==> src/rtl/fp_addsub_pipe.sv <==
// Three-stage flush-to-zero floating-point add/subtract with round-to-nearest-even.
// Result valid 3 cycles after accept; each stage has its own valid, so a stalled output backs up stage by stage.
module fp_addsub_pipe #(
    parameter int EXP_W = 8,
    parameter int MAN_W = 23
) (
    input  logic                 clk,
    input  logic                 rst,
    input  logic                 in_valid,
    output logic                 in_ready,
    input  logic [EXP_W+MAN_W:0] x1,
    input  logic [EXP_W+MAN_W:0] x2,
    input  logic                 op,
    output logic                 out_valid,
    input  logic                 out_ready,
    output logic [EXP_W+MAN_W:0] x3,
    output logic [2:0]           exc
);
    localparam int W  = 1 + EXP_W + MAN_W;
    localparam int SW = MAN_W + 4;

    // handshake
    logic s1_vld_q, s1_vld_d, s2_vld_q, s2_vld_d, s3_vld_q, s3_vld_d;
    logic s1_load, s2_load, s3_load, s2_ok, s3_ok;

    // stage 1 combinational
    logic             sa, sb, sb_eff, za, zb, nan_a, nan_b, inf_a, inf_b, b_big, big_sign;
    logic [EXP_W-1:0] ea, eb, big_exp, sml_exp, exp_diff;
    logic [MAN_W-1:0] ma, mb;
    logic [W-2:0]     mag_a, mag_b;
    logic [MAN_W:0]   big_sig, sml_sig;
    logic [SW-1:0]    sml_ext, sml_shift, lost_mask, sml_aligned;

    // stage 1 registers
    logic             s1_nan_q, s1_nan_d, s1_inf_q, s1_inf_d, s1_sign_q, s1_sign_d;
    logic             s1_sub_q, s1_sub_d, s1_zsign_q, s1_zsign_d;
    logic [EXP_W-1:0] s1_exp_q, s1_exp_d;
    logic [SW-1:0]    s1_big_q, s1_big_d, s1_sml_q, s1_sml_d;

    // stage 2 combinational
    logic [SW:0]      sum;
    logic [SW-1:0]    norm;
    logic [EXP_W+1:0] exp_n;
    logic             res_zero, res_uf;
    int               lz;

    // stage 2 registers
    logic             s2_nan_q, s2_nan_d, s2_inf_q, s2_inf_d, s2_zero_q, s2_zero_d;
    logic             s2_uf_q, s2_uf_d, s2_sign_q, s2_sign_d;
    logic [EXP_W-1:0] s2_exp_q, s2_exp_d;
    logic [SW-1:0]    s2_norm_q, s2_norm_d;

    // stage 3 combinational and output registers
    logic             rnd_up, ovf;
    logic [MAN_W+1:0] man_r;
    logic [MAN_W-1:0] frac;
    logic [EXP_W:0]   exp_r;
    logic [W-1:0]     x3_q, x3_d;
    logic [2:0]       exc_q, exc_d;

    always_comb begin
        s3_ok    = !s3_vld_q || out_ready;
        s2_ok    = !s2_vld_q || s3_ok;
        in_ready = !s1_vld_q || s2_ok;
        s1_load  = in_valid && in_ready;
        s2_load  = s1_vld_q && s2_ok;
        s3_load  = s2_vld_q && s3_ok;
        s1_vld_d = in_ready ? in_valid : s1_vld_q;
        s2_vld_d = s2_ok ? s1_vld_q : s2_vld_q;
        s3_vld_d = s3_ok ? s2_vld_q : s3_vld_q;
    end

    // S1: classify, order by magnitude, align the smaller operand with guard/round/sticky
    always_comb begin
        sa     = x1[W-1];
        ea     = x1[W-2:MAN_W];
        ma     = x1[MAN_W-1:0];
        sb     = x2[W-1];
        eb     = x2[W-2:MAN_W];
        mb     = x2[MAN_W-1:0];
        sb_eff = sb ^ op;
        za     = (ea == '0);
        zb     = (eb == '0);
        nan_a  = (&ea) && (|ma);
        nan_b  = (&eb) && (|mb);
        inf_a  = (&ea) && !(|ma);
        inf_b  = (&eb) && !(|mb);
        mag_a  = za ? '0 : {ea, ma};
        mag_b  = zb ? '0 : {eb, mb};
        b_big  = (mag_b > mag_a);
        if (b_big) begin
            big_exp  = eb;
            big_sig  = {1'b1, mb};
            big_sign = sb_eff;
            sml_exp  = ea;
            sml_sig  = za ? '0 : {1'b1, ma};
        end else begin
            big_exp  = ea;
            big_sig  = za ? '0 : {1'b1, ma};
            big_sign = sa;
            sml_exp  = eb;
            sml_sig  = zb ? '0 : {1'b1, mb};
        end
        exp_diff  = big_exp - sml_exp;
        sml_ext   = {sml_sig, 3'b000};
        sml_shift = sml_ext >> exp_diff;
        lost_mask = ~({SW{1'b1}} << exp_diff);
        if (32'(exp_diff) >= SW) begin
            sml_aligned = {{(SW-1){1'b0}}, |sml_sig};
        end else begin
            sml_aligned = {sml_shift[SW-1:1], sml_shift[0] | (|(sml_ext & lost_mask))};
        end

        s1_nan_d   = s1_nan_q;
        s1_inf_d   = s1_inf_q;
        s1_sign_d  = s1_sign_q;
        s1_sub_d   = s1_sub_q;
        s1_zsign_d = s1_zsign_q;
        s1_exp_d   = s1_exp_q;
        s1_big_d   = s1_big_q;
        s1_sml_d   = s1_sml_q;
        if (s1_load) begin
            s1_nan_d   = nan_a || nan_b || (inf_a && inf_b && (sa ^ sb_eff));
            s1_inf_d   = inf_a || inf_b;
            s1_sign_d  = inf_a ? sa : (inf_b ? sb_eff : big_sign);
            s1_sub_d   = sa ^ sb_eff;
            s1_zsign_d = za && zb && sa && sb_eff;
            s1_exp_d   = big_exp;
            s1_big_d   = {big_sig, 3'b000};
            s1_sml_d   = sml_aligned;
        end
    end

    // S2: magnitude add/subtract, then normalise so the leading one sits at bit SW-1
    always_comb begin
        if (s1_sub_q) begin
            sum = {1'b0, s1_big_q} - {1'b0, s1_sml_q};
        end else begin
            sum = {1'b0, s1_big_q} + {1'b0, s1_sml_q};
        end
        lz = 0;
        for (int i = 0; i < SW; i++) begin
            if (sum[i]) lz = SW - 1 - i;
        end
        if (sum[SW]) begin
            norm  = {sum[SW:2], sum[1] | sum[0]};
            exp_n = {2'b00, s1_exp_q} + (EXP_W+2)'(1);
        end else begin
            norm  = sum[SW-1:0] << lz;
            exp_n = {2'b00, s1_exp_q} - (EXP_W+2)'(lz);
        end
        res_zero = (sum == '0);
        // exp_n top bit is the sign of the borrowed exponent
        res_uf   = !res_zero && (exp_n[EXP_W+1] || (exp_n == '0));

        s2_nan_d  = s2_nan_q;
        s2_inf_d  = s2_inf_q;
        s2_zero_d = s2_zero_q;
        s2_uf_d   = s2_uf_q;
        s2_sign_d = s2_sign_q;
        s2_exp_d  = s2_exp_q;
        s2_norm_d = s2_norm_q;
        if (s2_load) begin
            s2_nan_d  = s1_nan_q;
            s2_inf_d  = s1_inf_q;
            s2_zero_d = res_zero || res_uf;
            s2_uf_d   = res_uf;
            s2_sign_d = (res_zero && !s1_inf_q) ? s1_zsign_q : s1_sign_q;
            s2_exp_d  = exp_n[EXP_W-1:0];
            s2_norm_d = norm;
        end
    end

    // S3: round to nearest even, detect overflow, pack with special-case priority
    always_comb begin
        rnd_up = s2_norm_q[2] && (s2_norm_q[1] || s2_norm_q[0] || s2_norm_q[3]);
        man_r  = {1'b0, s2_norm_q[SW-1:3]} + {{(MAN_W+1){1'b0}}, rnd_up};
        frac   = man_r[MAN_W+1] ? man_r[MAN_W:1] : man_r[MAN_W-1:0];
        exp_r  = {1'b0, s2_exp_q} + {{EXP_W{1'b0}}, man_r[MAN_W+1]};
        ovf    = (exp_r >= {1'b0, {EXP_W{1'b1}}});

        x3_d  = x3_q;
        exc_d = exc_q;
        if (s3_load) begin
            if (s2_nan_q) begin
                x3_d  = {1'b0, {EXP_W{1'b1}}, 1'b1, {(MAN_W-1){1'b0}}};
                exc_d = 3'b100;
            end else if (s2_inf_q) begin
                x3_d  = {s2_sign_q, {EXP_W{1'b1}}, {MAN_W{1'b0}}};
                exc_d = 3'b000;
            end else if (s2_zero_q) begin
                x3_d  = {s2_sign_q, {(W-1){1'b0}}};
                exc_d = {2'b00, s2_uf_q};
            end else if (ovf) begin
                x3_d  = {s2_sign_q, {EXP_W{1'b1}}, {MAN_W{1'b0}}};
                exc_d = 3'b010;
            end else begin
                x3_d  = {s2_sign_q, exp_r[EXP_W-1:0], frac};
                exc_d = 3'b000;
            end
        end
    end

    always_ff @(posedge clk or posedge rst) begin
        if (rst) begin
            s1_vld_q   <= 1'b0;
            s2_vld_q   <= 1'b0;
            s3_vld_q   <= 1'b0;
            s1_nan_q   <= 1'b0;
            s1_inf_q   <= 1'b0;
            s1_sign_q  <= 1'b0;
            s1_sub_q   <= 1'b0;
            s1_zsign_q <= 1'b0;
            s1_exp_q   <= '0;
            s1_big_q   <= '0;
            s1_sml_q   <= '0;
            s2_nan_q   <= 1'b0;
            s2_inf_q   <= 1'b0;
            s2_zero_q  <= 1'b0;
            s2_uf_q    <= 1'b0;
            s2_sign_q  <= 1'b0;
            s2_exp_q   <= '0;
            s2_norm_q  <= '0;
            x3_q       <= '0;
            exc_q      <= '0;
        end else begin
            s1_vld_q   <= s1_vld_d;
            s2_vld_q   <= s2_vld_d;
            s3_vld_q   <= s3_vld_d;
            s1_nan_q   <= s1_nan_d;
            s1_inf_q   <= s1_inf_d;
            s1_sign_q  <= s1_sign_d;
            s1_sub_q   <= s1_sub_d;
            s1_zsign_q <= s1_zsign_d;
            s1_exp_q   <= s1_exp_d;
            s1_big_q   <= s1_big_d;
            s1_sml_q   <= s1_sml_d;
            s2_nan_q   <= s2_nan_d;
            s2_inf_q   <= s2_inf_d;
            s2_zero_q  <= s2_zero_d;
            s2_uf_q    <= s2_uf_d;
            s2_sign_q  <= s2_sign_d;
            s2_exp_q   <= s2_exp_d;
            s2_norm_q  <= s2_norm_d;
            x3_q       <= x3_d;
            exc_q      <= exc_d;
        end
    end

    assign out_valid = s3_vld_q;
    assign x3        = x3_q;
    assign exc       = exc_q;

endmodule

==> config.mk <==
export PLATFORM = asap7
export DESIGN_NAME = fp_addsub_pipe
export DESIGN_NICKNAME = d
export VERILOG_FILES = /design/src/rtl/fp_addsub_pipe.sv
export SDC_FILE = /design/constraint.sdc
export NUM_CORES = 1
export LEC_CHECK = 0
export BUFFER_PORTS_ARGS = -buffer_cell BUFx2_ASAP7_75t_R
export CAP_MARGIN = 10
export CORE_MARGIN = 2
export CORE_UTILIZATION = 55
export CORNER = TC
export CTS_BUF_LIST = BUFx2_ASAP7_75t_R BUFx4_ASAP7_75t_R BUFx8_ASAP7_75t_R
export CTS_CLUSTER_SIZE = 24
export DETAILED_ROUTE_END_ITERATION = 12
export GPL_TIMING_DRIVEN = 0
export PLACE_DENSITY = 0.78
export SLEW_MARGIN = 40
export SYNTH_ARGS = -nofsm -noshare
export SYNTH_HDL_FRONTEND = slang
export SYNTH_SLANG_ARGS = --single-unit
==> constraint.sdc <==
# times in ps, capacitances in fF
create_clock -name clk -period 820 [get_ports clk]
set_input_delay 41 -clock clk [delete_from_list [all_inputs] [get_ports clk]]
set_output_delay 41 -clock clk [all_outputs]
set_load 5 [all_outputs]
==> run_results.csv, run 1 <==
group,metric,value,unit
run_status,status,"complete, no violations",
floorplanning,num_rows,78,
yosys,synth_seq_area_share,21.3,%
critical_path,arrival,864,ps
critical_path,crit_top_cell,"OA211x2",
floorplanning,dieArea,648,um2
yosys,synth_flop_cell,"DFFASRHQNx1",
power_and_ir_drop,power_density,5030,nW/um2
yosys,synth_top_area_cell,"DFFASRHQNx1",
timing,max_freq,1230,MHz
layout,area_growth,10.8,%
critical_path,crit_fanout,4,
routing,routed_wirelength,7.07,mm
power_and_ir_drop,leakage,218,nW
yosys,syn_area,253,um2
critical_path,critPathTopFamily,"compound AO/OA/AOI/OAI gates",
critical_path,end_kind,"flop",
critical_path,worstSetupPathType,"reg -> reg",
yosys,synth.avg_cell_area,0.120,um2
yosys,syn_inst,2115,
global_routing,grt_overflow,0,
global_routing,grt_pass1_wl,10.6,mm
floorplanning,core_area,450,um2
critical_path,r2r-start,"s1_sml_q[3]",
cts,clk_latency,68,ps
routing,m3WireLength,3.59,mm
global_routing,grt_usage,12.6,%
global_routing,grt_pass1_vias,19864,
global_routing,grt_max_degree,39,
routing,num_vias,22550,
timing,slew_headroom,64.6,%
floorplanning,start_util,56.2,%
critical_path,crit_buf_inv,4,
layout,fillCellCount,2429,
cts,cts_root_buf,"BUFx8",
timing,fin_skew,6.72,ps
floorplanning,die_x,25.5,um
routing,wl_m2,2.28,mm
routing,drc_errors,0,
timing,tightest_slew,113,ps
routing,wl_per_cell,2.75,um
routing,drt_pass1_iterations,4,
cts,cts_made_buffers,17,
timing,min_period,814,ps
cts,cts_tree,"done",
floorplanning,fp.dieH,25.5,um
timing,timing.final.max_slew_violations,0,
flow_run,cap_violations,0,
cts,htreeDepth,4,
timing,post-route-period-util,99.3,%
placement,portBuffers,97,
layout,final_nets,2475,
timing,hold_ws,5.91,ps
routing,drt_iter0_drc,655,
critical_path,required,870,ps
layout,antennaDiodeCount,0,
timing,rsz0062_at_grt,"yes",
routing,ant_nets,0,
placement,dp_hpwl,5.88,mm
layout,multiInputGateArea,181,um2
yosys,netlist_top_cells_count,"AO21x1 (211), INVx1 (177), DFFASRHQNx1 (142), AND2x2 (141), OA21x2 (141)",
yosys,yosys_warnings,1,
layout,seq_area,53.8,um2
yosys,synth.top_cell.area_share,21.3,%
yosys,synth.most_common_cell,"AO21x1",
critical_path,cp_slowest_stage_delay,61,ps
yosys,ys_seq_elements,142,
timing,setup_viol,0,
cts,path_clk_slew,18,ps
routing,dr_wl_m4,935,um
timing,finalHoldViolations,0,
yosys,async_flop_share,100,%
power_and_ir_drop,ir_worst_vdd,2.49,mV
cts,cts_sinks,142,
cts,clk_path_buf_depth,2,
critical_path,setup.worst_path.start,"s1_sml_q[3]",
critical_path,slowest_stage,"DFFASRHQNx1",
hold_path,hp-class,"in -> reg",
hold_path,hp-start,"in_valid",
yosys,synthTopCellsByArea,"DFFASRHQNx1 (21%), AO21x1 (7.3%), OA21x2 (5.7%)",
floorplanning,ioPinCount,106,
critical_path,start_kind,"flop",
routing,via_per_inst,8.76,
yosys,yosysUniqueCellTypes,45,
layout,drive_gt1_share,39.9,%
critical_path,regToRegSetupSlack,6,ps
placement,globalplace.congestion,0.664,
layout,fin_util,62.3,%
## layout make-up
class,instances,area share [%]
multi-input combinational,1651,64.5
sequential,142,19.2
tap,156,1.62
tie,142,2.21
buffer,143,3.86
inverter,177,2.80
timing repair buffer,130,3.88
clock buffer,19,1.15
clock inverter,13,0.753
## registers in the layout (all words and copies together) (netlist names), 3 cells and up
register and flops:
exc 3, s1_big_q 24, s1_exp_q 8, s1_sml_q 27, x3 32, s2_norm_q 27
s2_exp_q 8
## cell families after synthesis
| group | count (synthesis) | synth area share [%] |
|---|---|---|
| other | 1 | 0.0173 |
| adder cells (fa/ha/maj) | 35 | 1.87 |
| flip-flops | 142 | 21.3 |
| buffers and inverters | 321 | 7.30 |
| AND/OR/NAND/NOR | 695 | 25.2 |
| XOR/XNOR | 98 | 6.20 |
| AO/OA/AOI/OAI | 823 | 38.1 |
## per-layer routing
metal	up-vias	track usage (%)	share of wire [%]
M5	6	3.49	3.8
M7	-	0	0
M2	12239	26.8	32
M1	8159	-	-
M3	1901	27.1	51
M6	0	0	0.014
M4	245	3.85	13
## worst paths after layout
| check | to | depth (start not counted) |
|---|---|---|
| min in group asynchronous | s2_norm_q[21] | 4 |
| max in group asynchronous | x3[30] | 7 |
| worst min-delay path | s1_vld_q | 2 |
| worst max-delay path | s2_uf_q | 25 |
| worst max register to register | s2_uf_q | 25 |
| worst min register to register | x3[25] | 1 |
## per-stage QoR
step	area, um2	setup TNS [ps]	instances	total power [mW]	setup slack [ps]
2_1_floorplan	260	0	2256	1.07	10.4
3_3_place_gp	271	-106	2509	1.20	-55.3
4_1_cts	280	0	2561	1.39	2.31
6_report	281	0	2573	1.41	6.07
5_1_grt	281	-0.945	2573	1.45	-0.945
3_5_place_dp	272	-115	2513	1.21	-60.1
## what timing repair did
| action | 4_1_cts | 5_1_grt |
|---|---|---|
| setup buffers | 13 | 13 |
| endpoints found under the hold margin | 3 | 0 |
| pin swaps | 10 | 11 |
| setup endpoints to repair | 2 | 12 |
| hold buffers | 3 | 0 |
| resized for setup | 16 | 4 |
## power by group
| part | internal (mW) | switching, mW | leakage [nW] |
|---|---|---|---|
| Clock | 0.0844 | 0.0886 | 5.91 |
| Combinational | 0.442 | 0.509 | 188 |
| Sequential | 0.238 | 0.0504 | 24.4 |
| Total | 0.764 | 0.648 | 218 |
## cell usage in the layout, fill, tap and decap left out, types with 28 or more instances in the layout
cell           n
BUFx3         34
BUFx2        231
AND4x1        28
AO21x1       209
AOI21x1       67
OR3x1         89
AO221x1       40
INVx1        174
AND3x1        95
OA211x2      100
XNOR2x2       71
MAJx2         33
AO32x1        44
TIEHIx1      142
DFFASRHQNx1  142
NAND2x1      123
OR4x1         37
AND2x2       139
NOR2x1        60
AO22x1        34
OA21x2       141
OAI21x1       79
OR2x2         75
No activity file was read; power rests on OpenSTA's default activity.
==> run 2, diff against run 1 <==
--- a/config.mk
+++ b/config.mk
@@ -7,7 +7,7 @@
 export LEC_CHECK = 0
 export BUFFER_PORTS_ARGS = -buffer_cell BUFx2_ASAP7_75t_R
 export CAP_MARGIN = 10
-export CORE_MARGIN = 2
+export CORE_MARGIN = 1
 export CORE_UTILIZATION = 55
 export CORNER = TC
 export CTS_BUF_LIST = BUFx2_ASAP7_75t_R BUFx4_ASAP7_75t_R BUFx8_ASAP7_75t_R
==> run 2 against run 1 <==
Compared with the run above:
- critical endpoint unchanged
- first-iteration DRC count down 11%
- wire length down 2.4%
- final cell count unchanged
- total power down 0.24%
- clock power about the same
- non-clock buffer count down 1
- largest cell class unchanged
- register-to-register slack better by 2 ps
==> run_results.csv, run 2 (same netlist as run 1, synthesis figures left out) <==
group,metric,value,unit
cts,path_clk_slew,20,ps
timing,timing.final.max_slew_violations,0,
timing,rsz0062_at_grt,"yes",
layout,final_nets,2474,
timing,fin_skew,8.85,ps
floorplanning,fp.dieH,23.5,um
timing,hold_ws,9.38,ps
routing,routed_wirelength,6.90,mm
routing,drc_errors,0,
hold_path,hp-class,"in -> reg",
floorplanning,ioPinCount,106,
cts,cts_sinks,142,
critical_path,regToRegSetupSlack,8,ps
critical_path,r2r_cells,19,
critical_path,end_kind,"flop",
critical_path,required,870,ps
routing,dr_wl_m4,759,um
power_and_ir_drop,power_density,5020,nW/um2
global_routing,grt_usage,14.7,%
layout,final_cell_mix,"BUFx2 (229), AO21x1 (209), INVx1 (174)",
critical_path,start_kind,"flop",
routing,m3WireLength,3.56,mm
timing,finalHoldViolations,0,
cts,cts_tree,"done",
placement,portBuffers,97,
cts,clk_path_buf_depth,2,
timing,post-route-period-util,99.1,%
critical_path,setup.worst_path.start,"s1_big_q[12]",
layout,drive_gt1_share,39.9,%
hold_path,hp-start,"out_ready",
power_and_ir_drop,leakage,218,nW
routing,num_vias,22365,
floorplanning,dieArea,550,um2
timing,tightest_slew,109,ps
floorplanning,core_area,456,um2
routing,ant_nets,0,
routing,wl_m2,2.24,mm
timing,fin_ws,7.77,ps
placement,dp_slack,-62.1,ps
timing,setup_viol,0,
layout,final_area,281,um2
global_routing,grt_max_degree,40,
layout,area_growth,10.8,%
layout,fillCellCount,2427,
critical_path,arrival,863,ps
floorplanning,start_util,55.5,%
critical_path,crit_fanout,10,
hold_path,holdPathStages,3,
cts,clk_latency,71,ps
flow_run,cap_violations,0,
timing,max_freq,1230,MHz
cts,cts_made_buffers,17,
run_status,status,"complete, no violations",
timing,slew_headroom,65.9,%
routing,drt_iter0_drc,584,
global_routing,grt_pass1_vias,19851,
layout,largest_register_ffs,32,
floorplanning,die_x,23.5,um
power_and_ir_drop,ir_worst_vdd,3.09,mV
timing,min_period,812,ps
layout,antennaDiodeCount,0,
floorplanning,num_rows,79,
routing,drt_pass1_iterations,4,
critical_path,r2r-start,"s1_big_q[12]",
layout,layout_commonest_cell,"BUFx2",
critical_path,worstSetupPathType,"reg -> reg",
global_routing,grt_pass1_wl,10.5,mm
placement,dp_hpwl,5.74,mm
routing,via_per_inst,8.69,
global_routing,grt_overflow,0,
placement,dpl_cell_area,273,um2
cts,htreeDepth,4,
placement,globalplace.congestion,0.638,
cts,cts_root_buf,"BUFx8",
routing,wl_per_cell,2.68,um
-- run 2: worst paths after layout --
path | end
worst min-delay path | s2_vld_q
worst min register to register | x3[29]
min in group asynchronous | s2_norm_q[20]
max in group asynchronous | x3[28]
worst max register to register | s2_uf_q
worst max-delay path | s2_uf_q
-- run 2: power breakdown --
part           total (mW)  leakage, nW  switching (mW)  internal, mW
combinational       0.948          188           0.508         0.440
clock               0.172         5.88          0.0889        0.0834
sequential          0.289         24.4          0.0511         0.237
total                1.41          218           0.648         0.761
-- run 2: repair_timing --
item / in CTS / in global routing
endpoints found under the hold margin: 70 / 0
gates resized for setup: 17 / 5
pin swaps: 15 / 8
hold buffers: 3 / 0
setup buffers: 16 / 10
setup endpoints to repair: 3 / 12
-- run 2: per-layer routing --
metal	GRT usage [%]	vias up	share of wire, %
M7	0	-	0
M6	0	0	0.015
M5	5.00	2	4.9
M4	3.00	224	11
M3	31.7	1871	52
M2	31.6	12112	33
M1	-	8156	-
-- run 2: area by class of cell --
cell class | instances | area (um2) | share of cell area (%)
buffer | 142 | 10.8 | 3.86
clock buffer | 18 | 3.15 | 1.12
clock inverter | 13 | 2.14 | 0.763
inverter | 177 | 7.86 | 2.80
multi-input combinational | 1651 | 181 | 64.6
sequential | 142 | 53.8 | 19.2
tap | 158 | 4.61 | 1.64
tie | 142 | 6.21 | 2.21
timing repair buffer | 130 | 10.8 | 3.86
-- run 2: critical path, cell delays in order, from the launching register on --
cell and delay (ps):
DFFASRHQNx1 80, XNOR2x2 57, OR2x2 35, OR5x1 47, OA211x2 37, AO32x1 42, OR3x1 33, OA211x2 36
XNOR2x2 36, AND4x1 54, AOI211x1 39, BUFx3 41, AO21x1 27, AO221x1 29, OA211x2 44, AO21x1 28
XNOR2x2 32, AND5x1 38, OA21x2 25, OA211x2 26
-- run 2: per-stage QoR --
step / power [mW] / setup TNS [ps] / util (%) / instances
after floorplan: 1.07 / 0 / - / 2256
after global placement: 1.20 / -112 / 59.5 / 2511
after detailed placement: 1.21 / -123 / 59.7 / 2515
after CTS: 1.39 / 0 / 61.4 / 2565
after global routing: 1.45 / -2.76 / 61.5 / 2573
final: 1.41 / 0 / 61.5 / 2573
